==> src/rtl/mult_fu_if.sv <==
// -----------------------------------------------------------------------------
// mult_fu_pkg / mult_fu_if
//
// Purpose: shared packet types and the bundled port interface for the pipelined
// multiply functional unit (mult_fu).
//
// mult_fu_pkg:
//   reservation_station_s : operands vj/vk, op[1:0], dest (ROB entry)
//   cdb_packet_s          : valid, rob_entry, data
//
// mult_fu_if signals (names follow the unit's view of the world):
//   flush_i          : synchronous squash of in-flight and buffered results
//   execute_valid_i  : station presents an instruction
//   execute_packet_i : instruction payload
//   execute_tag_i    : RS tag, debug/trace only
//   fu_ready_o       : unit can accept an instruction this cycle
//   cdb_req_o        : output buffer non-empty
//   cdb_grant_i      : arbiter grants the CDB this cycle
//   cdb_packet_o     : CDB broadcast (head of output buffer)
//   busy_o           : any stage or buffer entry valid
//
// Modports: slave = the functional unit, master = station/arbiter side.
// -----------------------------------------------------------------------------
package mult_fu_pkg;

  typedef struct packed {
    logic [31:0] vj;
    logic [31:0] vk;
    logic [1:0]  op;
    logic [3:0]  dest;
  } reservation_station_s;

  typedef struct packed {
    logic        valid;
    logic [3:0]  rob_entry;
    logic [31:0] data;
  } cdb_packet_s;

endpackage

interface mult_fu_if;
  import mult_fu_pkg::*;

  logic                 flush_i;
  logic                 execute_valid_i;
  reservation_station_s execute_packet_i;
  logic [3:0]           execute_tag_i;
  logic                 fu_ready_o;
  logic                 cdb_req_o;
  logic                 cdb_grant_i;
  cdb_packet_s          cdb_packet_o;
  logic                 busy_o;

  modport slave (
    input  flush_i, execute_valid_i, execute_packet_i, execute_tag_i, cdb_grant_i,
    output fu_ready_o, cdb_req_o, cdb_packet_o, busy_o
  );

  modport master (
    output flush_i, execute_valid_i, execute_packet_i, execute_tag_i, cdb_grant_i,
    input  fu_ready_o, cdb_req_o, cdb_packet_o, busy_o
  );

endinterface

==> src/rtl/mult_fu.sv <==
// -----------------------------------------------------------------------------
// mult_fu
//
// Purpose: pipelined 32x32 integer multiply unit. One instruction per cycle is
// accepted from the multiply reservation station, travels LATENCY stages, lands
// in a small in-order output buffer and is broadcast on the CDB through a
// request/grant handshake.
//
// Parameters:
//   LATENCY    : pipeline stages, 1..6 (default 3)
//   OBUF_DEPTH : output buffer entries, power of two 2..4 (default 2)
//
// Ports:
//   clk_i    : clock
//   reset_ni : asynchronous active-low reset
//   fu_if    : mult_fu_if.slave (execute handshake, CDB handshake, flush, busy)
//
// Configuration macro: MULT_FU_HIGH_EN
//   defined   : MUL / MULH / MULHSU / MULHU supported via op[1:0]
//   undefined : op ignored, only the low 32 bits of the product are produced
// -----------------------------------------------------------------------------
module mult_fu
  import mult_fu_pkg::*;
#(
  parameter int LATENCY    = 3,
  parameter int OBUF_DEPTH = 2
) (
  input logic      clk_i,
  input logic      reset_ni,
  mult_fu_if.slave fu_if
);

  localparam int PW = $clog2(OBUF_DEPTH);
  localparam int CW = PW + 1;

  // Pipeline stage state
  logic [LATENCY-1:0] stage_v_q, stage_v_d;
  logic [3:0]         stage_dest_q [LATENCY];
  logic [3:0]         stage_dest_d [LATENCY];
  logic [3:0]         stage_tag_q  [LATENCY];
  logic [3:0]         stage_tag_d  [LATENCY];
  logic [31:0]        stage_res_q  [LATENCY];
  logic [31:0]        stage_res_d  [LATENCY];

  // Output buffer state
  logic [3:0]         obuf_dest_q [OBUF_DEPTH];
  logic [31:0]        obuf_data_q [OBUF_DEPTH];
  logic [PW-1:0]      wr_ptr_q, wr_ptr_d;
  logic [PW-1:0]      rd_ptr_q, rd_ptr_d;
  logic [CW-1:0]      count_q, count_d;

  logic               obuf_full_s;
  logic               adv_s;
  logic               push_s;
  logic               pop_s;
  logic               req_s;
  logic [31:0]        prod_sel_s;
  cdb_packet_s        cdb_pkt_s;
  logic               dbg_unused_s;

  reservation_station_s pkt_s;
  assign pkt_s = fu_if.execute_packet_i;

  // ---------------------------------------------------------------------------
  // Stage-0 product
  // ---------------------------------------------------------------------------
`ifdef MULT_FU_HIGH_EN
  logic [32:0] opa_s, opb_s;
  logic [65:0] opa_ext_s, opb_ext_s, prod_full_s;

  // Sign/zero-extend operands to 33 bits so one signed multiplier covers all ops
  always_comb begin
    if (pkt_s.op == 2'b11) begin
      opa_s = {1'b0, pkt_s.vj};
    end else begin
      opa_s = {pkt_s.vj[31], pkt_s.vj};
    end
    if (pkt_s.op == 2'b01) begin
      opb_s = {pkt_s.vk[31], pkt_s.vk};
    end else begin
      opb_s = {1'b0, pkt_s.vk};
    end
    opa_ext_s   = {{33{opa_s[32]}}, opa_s};
    opb_ext_s   = {{33{opb_s[32]}}, opb_s};
    prod_full_s = opa_ext_s * opb_ext_s;
    case (pkt_s.op)
      2'b00:   prod_sel_s = prod_full_s[31:0];
      2'b01,
      2'b10,
      2'b11:   prod_sel_s = prod_full_s[63:32];
      default: prod_sel_s = prod_full_s[31:0];
    endcase
  end

  // Bits with no consumer (trace tag at the last stage, product sign bits)
  assign dbg_unused_s = ^{stage_tag_q[LATENCY-1], prod_full_s[65:64]};
`else
  // Low-half-only multiplier
  always_comb begin
    prod_sel_s = pkt_s.vj * pkt_s.vk;
  end

  // Bits with no consumer (trace tag at the last stage, ignored op)
  assign dbg_unused_s = ^{stage_tag_q[LATENCY-1], pkt_s.op};
`endif

  // ---------------------------------------------------------------------------
  // Handshake control. adv depends only on registered state, so fu_ready_o
  // never combinationally follows the arbiter grant.
  // ---------------------------------------------------------------------------
  assign obuf_full_s = (count_q == CW'(OBUF_DEPTH));
  assign adv_s       = !(stage_v_q[LATENCY-1] && obuf_full_s);
  assign req_s       = (count_q != {CW{1'b0}});
  assign push_s      = adv_s && stage_v_q[LATENCY-1];
  assign pop_s       = fu_if.cdb_grant_i && req_s;

  // Pipeline next state: flush clears, adv shifts, otherwise hold
  always_comb begin
    stage_v_d    = stage_v_q;
    stage_dest_d = stage_dest_q;
    stage_tag_d  = stage_tag_q;
    stage_res_d  = stage_res_q;
    if (fu_if.flush_i) begin
      stage_v_d = {LATENCY{1'b0}};
    end else if (adv_s) begin
      stage_v_d[0]    = fu_if.execute_valid_i;
      stage_dest_d[0] = pkt_s.dest;
      stage_tag_d[0]  = fu_if.execute_tag_i;
      stage_res_d[0]  = prod_sel_s;
      for (int i = 1; i < LATENCY; i++) begin
        stage_v_d[i]    = stage_v_q[i-1];
        stage_dest_d[i] = stage_dest_q[i-1];
        stage_tag_d[i]  = stage_tag_q[i-1];
        stage_res_d[i]  = stage_res_q[i-1];
      end
    end else begin
      stage_v_d = stage_v_q;
    end
  end

  // Stage valid bits
  always_ff @(posedge clk_i or negedge reset_ni) begin
    if (!reset_ni) begin
      stage_v_q <= {LATENCY{1'b0}};
    end else begin
      stage_v_q <= stage_v_d;
    end
  end

  // Stage datapath (qualified by the valid bits, no reset needed)
  always_ff @(posedge clk_i) begin
    stage_dest_q <= stage_dest_d;
    stage_tag_q  <= stage_tag_d;
    stage_res_q  <= stage_res_d;
  end

  // Output buffer pointer/count next state
  always_comb begin
    wr_ptr_d = wr_ptr_q;
    rd_ptr_d = rd_ptr_q;
    count_d  = count_q;
    if (fu_if.flush_i) begin
      wr_ptr_d = {PW{1'b0}};
      rd_ptr_d = {PW{1'b0}};
      count_d  = {CW{1'b0}};
    end else begin
      case ({push_s, pop_s})
        2'b10: begin
          wr_ptr_d = wr_ptr_q + PW'(1);
          count_d  = count_q + CW'(1);
        end
        2'b01: begin
          rd_ptr_d = rd_ptr_q + PW'(1);
          count_d  = count_q - CW'(1);
        end
        2'b11: begin
          wr_ptr_d = wr_ptr_q + PW'(1);
          rd_ptr_d = rd_ptr_q + PW'(1);
        end
        default: begin
          count_d = count_q;
        end
      endcase
    end
  end

  // Output buffer pointers and count
  always_ff @(posedge clk_i or negedge reset_ni) begin
    if (!reset_ni) begin
      wr_ptr_q <= {PW{1'b0}};
      rd_ptr_q <= {PW{1'b0}};
      count_q  <= {CW{1'b0}};
    end else begin
      wr_ptr_q <= wr_ptr_d;
      rd_ptr_q <= rd_ptr_d;
      count_q  <= count_d;
    end
  end

  // Output buffer storage; reset to zero so the CDB packet is all-zero in reset
  always_ff @(posedge clk_i or negedge reset_ni) begin
    if (!reset_ni) begin
      for (int i = 0; i < OBUF_DEPTH; i++) begin
        obuf_dest_q[i] <= 4'd0;
        obuf_data_q[i] <= 32'd0;
      end
    end else if (push_s && !fu_if.flush_i) begin
      obuf_dest_q[wr_ptr_q] <= stage_dest_q[LATENCY-1];
      obuf_data_q[wr_ptr_q] <= stage_res_q[LATENCY-1];
    end else begin
      obuf_dest_q <= obuf_dest_q;
      obuf_data_q <= obuf_data_q;
    end
  end

  // CDB packet: head of buffer, valid only when a request is granted
  always_comb begin
    cdb_pkt_s.valid     = req_s && fu_if.cdb_grant_i;
    cdb_pkt_s.rob_entry = obuf_dest_q[rd_ptr_q];
    cdb_pkt_s.data      = obuf_data_q[rd_ptr_q];
  end

  assign fu_if.fu_ready_o   = adv_s;
  assign fu_if.cdb_req_o    = req_s;
  assign fu_if.cdb_packet_o = cdb_pkt_s;
  assign fu_if.busy_o       = (|stage_v_q) || req_s;

endmodule

==> src/flat_wrapper.sv <==
// flat-port wrapper written by rule: the top's interface ports become plain ports
module mult_fu_flat import mult_fu_pkg::*;
#(
  parameter int LATENCY    = 3,
  parameter int OBUF_DEPTH = 2
)
  (clk_i, reset_ni, fu_if_flush_i, fu_if_execute_valid_i, fu_if_execute_packet_i, fu_if_execute_tag_i, fu_if_cdb_grant_i, fu_if_fu_ready_o, fu_if_cdb_req_o, fu_if_cdb_packet_o, fu_if_busy_o);
  mult_fu_if fu_if_i ();
  input logic clk_i;
  input logic reset_ni;
  input wire logic [$bits(fu_if_i.flush_i)-1:0] fu_if_flush_i;
  input wire logic [$bits(fu_if_i.execute_valid_i)-1:0] fu_if_execute_valid_i;
  input wire logic [$bits(fu_if_i.execute_packet_i)-1:0] fu_if_execute_packet_i;
  input wire logic [$bits(fu_if_i.execute_tag_i)-1:0] fu_if_execute_tag_i;
  input wire logic [$bits(fu_if_i.cdb_grant_i)-1:0] fu_if_cdb_grant_i;
  output wire logic [$bits(fu_if_i.fu_ready_o)-1:0] fu_if_fu_ready_o;
  output wire logic [$bits(fu_if_i.cdb_req_o)-1:0] fu_if_cdb_req_o;
  output wire logic [$bits(fu_if_i.cdb_packet_o)-1:0] fu_if_cdb_packet_o;
  output wire logic [$bits(fu_if_i.busy_o)-1:0] fu_if_busy_o;
  assign fu_if_i.flush_i = fu_if_flush_i;
  assign fu_if_i.execute_valid_i = fu_if_execute_valid_i;
  assign fu_if_i.execute_packet_i = fu_if_execute_packet_i;
  assign fu_if_i.execute_tag_i = fu_if_execute_tag_i;
  assign fu_if_i.cdb_grant_i = fu_if_cdb_grant_i;
  assign fu_if_fu_ready_o = fu_if_i.fu_ready_o;
  assign fu_if_cdb_req_o = fu_if_i.cdb_req_o;
  assign fu_if_cdb_packet_o = fu_if_i.cdb_packet_o;
  assign fu_if_busy_o = fu_if_i.busy_o;
  mult_fu #(.LATENCY(LATENCY), .OBUF_DEPTH(OBUF_DEPTH)) u_core (.clk_i(clk_i), .reset_ni(reset_ni), .fu_if(fu_if_i));
endmodule
==> config.mk <==
export PLATFORM = ihp-sg13g2
export DESIGN_NAME = mult_fu_flat
export DESIGN_NICKNAME = d
export VERILOG_FILES = /design/src/rtl/mult_fu_if.sv /design/src/rtl/mult_fu.sv /design/src/flat_wrapper.sv
export SDC_FILE = /design/constraint.sdc
export NUM_CORES = 1
export LEC_CHECK = 0
export BUFFER_PORTS_ARGS = -buffer_cell sg13g2_buf_2
export CAP_MARGIN = 20
export CELL_PAD_IN_SITES_DETAIL_PLACEMENT = 1
export CELL_PAD_IN_SITES_GLOBAL_PLACEMENT = 2
export CORE_MARGIN = 20
export CORE_UTILIZATION = 37
export DETAILED_ROUTE_END_ITERATION = 12
export PLACE_DENSITY_LB_ADDON = 0.1
export SLEW_MARGIN = 20
export SYNTH_ARGS = -nofsm -noshare
export SYNTH_HDL_FRONTEND = slang
export SYNTH_SLANG_ARGS = --single-unit
==> constraint.sdc <==
create_clock -name clk_i -period 5.35 [get_ports clk_i]
set_input_delay 1.07 -clock clk_i [delete_from_list [all_inputs] [get_ports clk_i]]
set_output_delay 1.07 -clock clk_i [all_outputs]
set_load 0.02 [all_outputs]
Word level (Yosys, flattened, before mapping)
Cells that the tools add are included.
Storage, ports and cells
  bits of input ports: 79
  register bits after elaboration: 187
  output and inout bits: 40
  word-level logic and storage cells: 67
Cells by class
  $add $sub $neg: 4
  bitwise logic cells: 4
  $mul: 1
  multiplexer cells: 20
  reductions and logical operators: 16
  order comparisons: 3
  eq/ne operators: 5
Operators with widths (count)
  $mux 32: 4
  $bwmux 64: 1
  $demux 32 s1: 1
  $mul 32x32->32: 1
  $mux 4: 4
  $bwmux 8: 1
  $eq 2x2->1 const B: 3
  $mux 3: 2
  $reduce_bool 2->1: 3
  $logic_and 1x1->1: 5
  $demux 4 s1: 1
  $ge 2x2->1 const B: 2
  $mux 1: 4
  $not 1->2: 2
  $pmux 2 s2: 1
  $reduce_or 2->1: 2
  $reduce_bool 3->1: 1
  $reduce_or 3->1: 1
  $add 1x1->1 const B: 2
  $add 2x1->2 const B: 1
  $eq 2x1->1 const B: 1
  $logic_not 1->1: 2
  $lt 2x1->1 const B: 1
  $mux 2: 1
  5 further kinds: 6

Depth between registers and ports, before layout
Gate-level depths: netlist of the first run.
  word-level depth: 8
  mapped depth: 44
  gate-level depth less buffers: 34

Least setup slack after synthesis of the first run
No wires, ideal clock.
  kind: input to register
  start: input fu_if_execute_packet_i[39]
  end: register u_core.stage_res_q[94] (netlist bit)
  stages: 43
  data required time: 5.222 ns
  slack: -0.272 ns
  path buffers: 9
  library setup time: 0.128 ns
  data arrival time: 5.493 ns
  cell sequence: buf_4 and2_1 buf_8 and4_1 buf_2 xnor2_1 xnor2_1 buf_2 or3_1 mux2_1 nand4_1 buf_2 xor2_1 xnor2_1 xor2_1 and3_1 buf_2 a21oi_2 [7 not listed] a21o_1 o21ai_1 o21ai_1 a21oi_2 a21o_2 buf_8 a21oi_2 o21ai_1 a22oi_1 a21oi_2 o21ai_1 a221oi_1 a21oi_2 o21ai_1 and2_2 mux2_2 xnor2_1 o21ai_1
On the way
  longest elaborated chain between the ends: 1
Ends and longest elaborated chain
  start: declaration: line flat_wrapper.sv:13  | input wire logic [$bits(fu_if_i.execute_packet_i)-1:0] fu_if_execute_packet_i;
  $mul 32x32->32: line mult_fu.sv:100  | prod_sel_s = pkt_s.vj * pkt_s.vk;
  end signal: assignment: line mult_fu.sv:154  | stage_res_q <= stage_res_d;
  end: declaration: line mult_fu.sv:42  | logic [31:0] stage_res_q [LATENCY];
No other way between the ends.
A chain may end at the register's enable or synchronous reset.

Worst setup path in the final report of the first run
  start: input fu_if_execute_packet_i[42]
  end: register u_core.stage_res_q[94] (netlist bit)
The elaborated chain is that of the path after synthesis.

==> reports/qor.yml, run 1 <==
vias: 27700
drv_fanout: 1
cts_buffers: 49
crit_buf_inv: 10
grt_max_degree: 17
dr.pass1.iters: 4
antenna_found_initial: 0
wl_um: 117000
clk_pin_slew_ns: 0.02
drtIter0Drc: 758
synthDistinctLibCells: 40
ys_seq_area_frac: 0.183
final_nets: 5420
grt_overflow: 0
syn2layout_area_growth_pct: 22.8
fillCellCount: 10300
fin_crit_sh: 1.03
dp_hpwl_um: 100000
seq_area_um2: 9160
syn_inst: 4081
die_y_um: 408
drt-metal2-wl_um: 56700
drive_above_1_share: 0.0683
status: "finished with violations"
metal3_length_um: 59200
synth_area_leaders: "xnor2_1 22%, dfrbpq_1 18%, nand2_1 11%"
critPathCaptureType: "flop"
postPlaceCellArea_um2: 57900
synthFlopType: "dfrbpq_1"
max_cap_viol_count: 0
cts_hold_buf: 0
drtAntennaViolNets: 0
critPathMaxFanout: 6
vias_per_cell: 5.19
gp_congestion: 0.477
detail_route.wl_per_cell_um: 21.8
synth_top_area_frac: 0.219
cp.arrival_ns: 5.70
grt_pass1_wl_um: 185000
die_w_um: 408
worst_setup_path_start_kind: "primary input"
worst-setup-path-type: "primary input to flop"
multiInputGateArea_um2: 37500
clock_latency_ns: 0.29
slowest_stage: "a221oi_1"
maxSlewViolCount: 0
cts_root_buffer: "buf_16"
n_antenna_cell: 0
rows: 96
relSlewSlack: 0.707
fin_area_um2: 61600
yosys.cell_count.top_type: "nand2_1"
cp.required_ns: 5.51
maxUsedRoutingLayer: "Metal4"
grt_pass1_vias: 30200
yosysWarnings: 1
taps: 0
cts_tree: "built"
crit_family: "compound AO/OA/AOI/OAI gates"
layout_setup_ws_ns: -0.186
yosysTopAreaCell: "xnor2_1"
worst_pin_slew_ns: 0.734
fp.coreArea_um2: 133000
critPathMaxStageDelay_ns: 0.23
cts_sinks: 187
wl_metal4_um: 520
min_path_type: "flop to flop"
drc_errors: 0
synth_area_um2: 50100
fmax_mhz: 181
final.setup_skew_ns: 0.00912
start_util: 0.376
synth_common_cells: "790 x nand2_1, 757 x xnor2_1, 399 x o21ai_1"
track_usage: 0.0904
rsz0062_at_grt: "yes"
final-hold-violation-count: 0
numPortBuffers: 112
setup_violations: 4
pin_count: 119
h-tree-depth: 5
fin_crit_ns: 5.54
dieArea_um2: 167000
violations: "max-fanout violations, negative setup slack"
avgSynthCellArea_um2: 12.3
clockBufferDepth: 3
ys_ff_latch: 187
-- timing repair --
| item | CTS | global route |
|---|---|---|
| resized for setup | 72 | 35 |
| setup endpoints to repair | 6 | 10 |
| setup buffers | 89 | 36 |
| pin swaps | 96 | 79 |
-- layout by cell type (no fill, tap or decap), types with 22 or more instances in the layout --
cell	synthesis	layout
tiehi	1	108
a21oi_1	173	162
a21o_1	59	59
mux2_1	208	208
o21ai_1	399	399
nand2_1	790	779
and2_1	152	151
xor2_1	201	201
nand2b_1	65	64
nand4_1	25	25
xnor2_1	757	757
nor2_1	277	274
or2_1	139	139
buf_2	44	225
buf_8	16	22
a22oi_1	34	34
nor2b_1	60	59
buf_16	9	55
inv_1	116	121
dfrbpq_1	187	187
nand3_1	46	46
buf_1	210	1137
-- registers in the layout (all words and copies together) (netlist names) --
name	cells
u_core.rd_ptr_q	1
u_core.stage_res_q	96
u_core.stage_v_q	3
u_core.count_q	2
u_core.stage_dest_q	12
u_core.wr_ptr_q	1
u_core.obuf_data_q	64
u_core.obuf_dest_q	8
-- metal layers --
layer | global-route usage | vias up
Metal1 | - | 15700
Metal2 | 0.192 | 12000
Metal3 | 0.170 | 103
Metal4 | 0 | 0
Metal5 | 0 | -
-- worst paths after layout --
check	start	slack, ns	cells past startpoint	end
max	fu_if_execute_packet_i[42]	-0.19	44	u_core.stage_res_q[94]$_DFFE_PP_
min	u_core.stage_res_q[92]$_DFFE_PP_	0.28	2	u_core.stage_res_q[92]$_DFFE_PP_
max reg2reg	u_core.count_q[0]$_DFFE_PN0P_	3.30	7	u_core.obuf_data_q[55]$_DFFE_PN0P_
min reg2reg	u_core.stage_res_q[92]$_DFFE_PP_	0.28	2	u_core.stage_res_q[92]$_DFFE_PP_
max in group asynchronous	reset_ni	3.55	4	u_core.obuf_data_q[25]$_DFFE_PN0P_
min in group asynchronous	reset_ni	0.99	1	u_core.count_q[1]$_DFFE_PN0P_
-- metrics by stage --
stage,utilization,cells,hold WS [ns],setup slack (ns),TNS [ns]
after floorplan,-,4188,0.262,-0.220,-0.418
after global placement,0.434,5173,0.271,-0.571,-2.67
after detailed placement,0.434,5173,0.276,-0.711,-3.68
after CTS,0.458,5316,0.282,-0.143,-0.384
after global routing,0.462,5344,0.290,-0.645,-3.30
final,0.462,5344,0.278,-0.186,-0.473
-- worst reg2reg max path, stage by stage, from the launching register on --
cell	delay (ns)
dfrbpq_1	0.20
inv_1	0.08
nand2_1	0.06
nand2_1	0.12
nor3_1	0.60
buf_1	0.36
buf_1	0.29
mux2_1	0.22
-- cell families after synthesis --
kind of cell | synth area share
buf+inv | 0.0720
xor+xnor | 0.277
flops | 0.183
simple gates | 0.258
other cells | 0.000145
mux | 0.0757
compound gates | 0.134
-- cell type report --
type	count	area share
Multi-Input combinational cell	3479	0.610
Tie cell	108	0.0127
Timing Repair Buffer	1399	0.182
Clock inverter	5	0.000442
Inverter	117	0.0104
Sequential cell	187	0.149
Clock buffer	49	0.0361
Power of run 1 is not shown: default switching activity piles up to over one toggle a cycle in this logic, so the estimate is an artifact.
==> run 2, diff against run 1 <==
--- a/config.mk
+++ b/config.mk
@@ -10,7 +10,9 @@
 export CELL_PAD_IN_SITES_DETAIL_PLACEMENT = 1
 export CELL_PAD_IN_SITES_GLOBAL_PLACEMENT = 2
 export CORE_MARGIN = 20
-export CORE_UTILIZATION = 37
+export CORE_UTILIZATION = 41
+export CTS_CLUSTER_DIAMETER = 200
+export CTS_CLUSTER_SIZE = 5
 export DETAILED_ROUTE_END_ITERATION = 12
 export PLACE_DENSITY_LB_ADDON = 0.1
 export SLEW_MARGIN = 20
==> constraint.sdc (replaced) <==
create_clock -name clk_i -period 6.1 [get_ports clk_i]
set_input_delay 1.22 -clock clk_i [delete_from_list [all_inputs] [get_ports clk_i]]
set_output_delay 1.22 -clock clk_i [all_outputs]
set_load 0.02 [all_outputs]
==> run 2 against run 1 <==
  * Clock skew increased by 0.0056 ns
  * Die area down 8.8%
  * Critical endpoint is now u_core.stage_res_q[95]$_DFFE_PP_
  * Register-to-register slack better by 0.45 ns
  * Critical path type unchanged
  * The run ends with max-fanout violations unresolved
==> reports/qor.yml, run 2 (synthesized netlist as in run 1, its figures left out) <==
fin_crit_sh: 0.969
slowest_stage: "a221oi_1"
worst_pin_slew_ns: 0.760
wl_um: 115000
numPortBuffers: 112
critPathMaxStageDelay_ns: 0.22
drive_above_1_share: 0.0625
cp.required_ns: 6.26
final.setup_skew_ns: 0.0147
start_util: 0.417
drtIter0Drc: 887
h-tree-depth: 5
track_usage: 0.0970
dp_cells: 4683
status: "finished with violations"
regMostFlops: "u_core.stage_res_q"
fin_crit_ns: 5.91
worst_setup_path_start_kind: "primary input"
min_path_cells: 2
cts_tree: "built"
dr.pass1.iters: 4
pin_count: 119
grt_overflow: 0
fin_setup_tns_ns: 0
antenna_found_initial: 0
drv_fanout: 1
finalNonFillerCells: 4771
violations: "max-fanout violations"
dieArea_um2: 152000
clockBufferDepth: 3
metal3_length_um: 57800
die_w_um: 390
n_antenna_cell: 0
cp.arrival_ns: 6.07
cts_root_buffer: "buf_16"
fin_area_um2: 57000
syn2layout_area_growth_pct: 13.7
drc_errors: 0
wl_metal4_um: 517
cts_buffers: 49
reg_top3: "u_core.stage_res_q (96), u_core.obuf_data_q (64), u_core.stage_dest_q (12)"
mostFrequentLayoutCells: "785 x nand2_1, 757 x xnor2_1, 611 x buf_1"
fmax_mhz: 169
mostFrequentLayoutCell: "nand2_1"
vias_per_cell: 5.49
largest_reg_flops: 96
fin_util: 0.474
die_y_um: 390
clk_pin_slew_ns: 0.02
maxSlewViolCount: 0
detail_route.wl_per_cell_um: 24.2
taps: 0
setup_violations: 0
dp_hpwl_um: 97400
final-hold-violation-count: 0
rows: 91
maxUsedRoutingLayer: "Metal4"
min_path_type: "flop to flop"
vias: 26200
relSlewSlack: 0.697
rsz0062_at_grt: "yes"
fillCellCount: 9132
critPathCaptureType: "flop"
crit_top_cell: "o21ai_1"
postPlaceCellArea_um2: 54200
worst-setup-path-type: "primary input to flop"
critPathMaxFanout: 7
grt_pass1_wl_um: 181000
drt-metal2-wl_um: 57200
grt_max_degree: 17
cts_hold_buf: 0
cts_sinks: 187
clock_latency_ns: 0.29
max_cap_viol_count: 0
drtAntennaViolNets: 0
ff2ff_path_depth: 8
gp_congestion: 0.521
grt_pass1_vias: 28100
fp.coreArea_um2: 120000
final_nets: 4847
run 2: changes by cell type in the layout (fill, tap and decap cells not counted), sizes merged:
cell  before  now
buf     1448  875
run 2: final timing paths:
kind / from / to / slack (ns)
hold / removal: u_core.stage_res_q[71]$_DFFE_PP_ / u_core.stage_res_q[71]$_DFFE_PP_ / 0.28
max in group asynchronous: reset_ni / u_core.obuf_data_q[27]$_DFFE_PN0P_ / 3.63
setup / recovery: fu_if_execute_packet_i[40] / u_core.stage_res_q[95]$_DFFE_PP_ / 0.19
hold reg to reg: u_core.stage_res_q[71]$_DFFE_PP_ / u_core.stage_res_q[71]$_DFFE_PP_ / 0.28
setup reg to reg: u_core.count_q[0]$_DFFE_PN0P_ / u_core.obuf_data_q[61]$_DFFE_PN0P_ / 3.75
min in group asynchronous: reset_ni / u_core.obuf_data_q[8]$_DFFE_PN0P_ / 1.16
run 2: cell type report:
cell class	instances	area, um^2	share of cell area
clock inverters	5	27.2	0.000477
repair buffers	826	6710	0.118
multi-input cells	3479	37500	0.657
tie cells	108	784	0.0138
inverters	117	639	0.0112
clock buffers	49	2220	0.0390
flip-flops and latches	187	9160	0.161
run 2: routing by layer:
metal   track usage  up-vias
Metal1            -    14500
Metal2        0.209    11600
Metal3        0.180      117
Metal4            0        0
Metal5            0        -
run 2: repair_timing:
| item | CTS | global route |
|---|---|---|
| gates resized for setup | 0 | 62 |
| setup buffers | 0 | 34 |
| endpoints found under the setup margin | 0 | 4 |
| hold endpoints to repair | 0 | 0 |
run 2: per-stage QoR:
| step | hold slack (ns) | setup WS [ns] |
|---|---|---|
| 2_1_floorplan | 0.262 | 0.328 |
| 3_3_place_gp | 0.272 | -0.180 |
| 3_5_place_dp | 0.275 | -0.259 |
| 4_1_cts | 0.281 | 0.0483 |
| 5_1_grt | 0.293 | -0.221 |
| 6_report | 0.279 | 0.189 |
run 2: worst max-delay path: cells and delay by family:
kind                   cells  cell delay [ns]
XOR/XNOR                   2             0.19
AND/OR/NAND/NOR            6             0.88
buffers and inverters      9             0.90
AO/OA/AOI/OAI             26             2.85
Power of run 2 is left out for the same reason.
==> run 3, diff against run 2 <==
--- a/config.mk
+++ b/config.mk
@@ -14,7 +14,7 @@
 export CTS_CLUSTER_DIAMETER = 200
 export CTS_CLUSTER_SIZE = 5
 export DETAILED_ROUTE_END_ITERATION = 12
-export PLACE_DENSITY_LB_ADDON = 0.1
+export PLACE_DENSITY = 0.92
 export SLEW_MARGIN = 20
 export SYNTH_ARGS = -nofsm -noshare
 export SYNTH_HDL_FRONTEND = slang
==> run 3 against run 2 <==
  * The flow finishes with violations (max-fanout violations, negative setup slack)
  * Worst setup slack worse by 0.26 ns
  * First-iteration DRC count is 1.8% higher
  * Sequential share of layout area is 0.67 points higher
  * Global-route usage is 0.88 points lower
  * Sequential cell count stayed put
  * Maximum frequency is 4.1% lower
  * Register-to-register slack better by 0.13 ns
==> reports/qor.yml, run 3 (synthesized netlist as in run 1, its figures left out) <==
fp.coreArea_um2: 120000
grt_overflow: 0
ff2ff_setup_slack_ns: 3.88
min_path_type: "flop to flop"
final_nets: 4556
grt_busiest_layer: "Metal2"
timing.rr.start: "u_core.count_q[0]$_DFFE_PN0P_"
drc_errors: 0
fillCellCount: 9081
syn2layout_area_growth_pct: 9.14
grt_pass1_wl_um: 168000
status: "finished with violations"
cts_hold_buf: 0
gp_congestion: 0.515
largest_reg_flops: 96
layout_setup_ws_ns: -0.0659
reg2reg_to: "u_core.stage_res_q[41]$_DFFE_PP_"
clk_pin_slew_ns: 0.02
taps: 0
vias_per_cell: 5.71
slowest_stage: "xnor2_1"
detail_route.wl_per_cell_um: 24.3
crit_family: "buffers and inverters"
mostFrequentLayoutCells: "780 x nand2_1, 757 x xnor2_1, 399 x o21ai_1"
critPathMaxFanout: 7
violations: "max-fanout violations, negative setup slack"
start_util: 0.417
cts_root_buffer: "buf_16"
track_usage: 0.0882
vias: 25600
n_antenna_cell: 0
fmax_mhz: 162
drtAntennaViolNets: 0
final.setup_skew_ns: 0.00707
regMostFlops: "u_core.stage_res_q"
crit_top_cell: "buf_1"
fin_crit_ns: 6.17
die_y_um: 390
cp.arrival_ns: 6.32
cts_tree: "built"
worst-setup-path-type: "primary input to flop"
final-hold-violation-count: 0
worst_pin_slew_ns: 0.577
crit_path_start: "fu_if_execute_packet_i[10]"
maxSlewViolCount: 0
pin_count: 119
dp_hpwl_um: 89400
grt_max_degree: 17
drtIter0Drc: 903
grt_pass1_vias: 26600
rows: 91
wl_um: 109000
cts_buffers: 49
h-tree-depth: 5
metal4_usage: 0.000137
critPathMaxStageDelay_ns: 0.23
min_path_cells: 2
dr.pass1.iters: 4
crit_buf_inv: 40
crit_cells: 54
antenna_found_initial: 0
reg_top3: "u_core.stage_res_q (96), u_core.obuf_data_q (64), u_core.stage_dest_q (12)"
max_cap_viol_count: 0
clock_latency_ns: 0.29
fin_crit_sh: 1.01
fin_setup_tns_ns: -0.0659
dieArea_um2: 152000
mostFrequentLayoutCell: "nand2_1"
clockBufferDepth: 3
numPortBuffers: 112
die_w_um: 390
worst_setup_path_start_kind: "primary input"
grtUsagemetal2: 0.198
setup_violations: 1
cp-endpoint: "u_core.stage_res_q[78]$_DFFE_PP_"
drv_fanout: 1
relSlewSlack: 0.770
cts_sinks: 187
drive_above_1_share: 0.0618
metal3_usage: 0.158
cp.required_ns: 6.25
ff2ff_path_depth: 9
critPathCaptureType: "flop"
==> run 3: changes by cell type in the layout (fill, tap and decap cells not counted), moves of 2 or more <==
cell	before	now
buf_8	16	8
buf_2	187	158
a21oi_1	171	164
buf_4	11	16
a21oi_2	10	17
buf_1	611	353
nor3_1	18	20
nand2_2	9	14
nor4_1	3	5
nand2_1	785	780
nor3_2	3	1
nor4_2	3	1
==> run 3: per-layer routing <==
layer	vias up	wire length [um]
Metal1	13900	-
Metal2	11400	55700
Metal3	241	51800
Metal4	4	1390
Metal5	-	42
==> run 3: how the worst min path moves through the flow <==
stage | endpoint | slack (ns) | startpoint
global placement | u_core.stage_res_q[89]$_DFFE_PP_ | 0.27 | u_core.stage_res_q[89]$_DFFE_PP_
finish | u_core.stage_res_q[92]$_DFFE_PP_ | 0.28 | u_core.stage_res_q[92]$_DFFE_PP_
global route | u_core.stage_res_q[65]$_DFFE_PP_ | 0.30 | u_core.stage_res_q[65]$_DFFE_PP_
CTS | u_core.stage_res_q[89]$_DFFE_PP_ | 0.28 | u_core.stage_res_q[89]$_DFFE_PP_
floorplan | u_core.stage_res_q[66]$_DFFE_PP_ | 0.26 | u_core.stage_res_q[66]$_DFFE_PP_
detailed placement | u_core.stage_res_q[88]$_DFFE_PP_ | 0.28 | u_core.stage_res_q[88]$_DFFE_PP_
==> run 3: repair_timing <==
action	CTS	global route
endpoints found under the setup margin	0	4
hold endpoints to repair	0	0
setup buffers	0	150
gates resized for setup	0	91
==> run 3: layout make-up <==
cell class                 instances  area, um^2  area share
clock inverter                     5        27.2    0.000497
timing repair buffer             535        4420      0.0807
sequential                       187        9160       0.167
clock buffer                      49        2220      0.0406
tie                              108         784      0.0143
inverter                         117         640      0.0117
multi-input combinational       3479       37500       0.685
==> run 3: worst reg2reg max path, stage delays in order, from the launching register on <==
cell and delay, ns:
dfrbpq_1 0.19, inv_1 0.10, nand3_1 0.26, nand2b_1 0.24
buf_1 0.21, buf_1 0.18, buf_1 0.20, buf_1 0.24
buf_1 0.25, mux2_1 0.22
==> run 3: per-stage QoR <==
stage	util	hold WS [ns]	instance area, um^2	setup slack, ns	instances
final	0.455	0.280	54700	-0.0659	4480
after global routing	0.455	0.296	54700	-0.597	4480
after CTS	0.443	0.283	53200	0.183	4330
after detailed placement	0.424	0.277	51000	-0.114	4276
after global placement	0.424	0.271	51000	0.00900	4276
after floorplan	-	0.262	50900	0.328	4188
Power of run 3 is left out for the same reason.
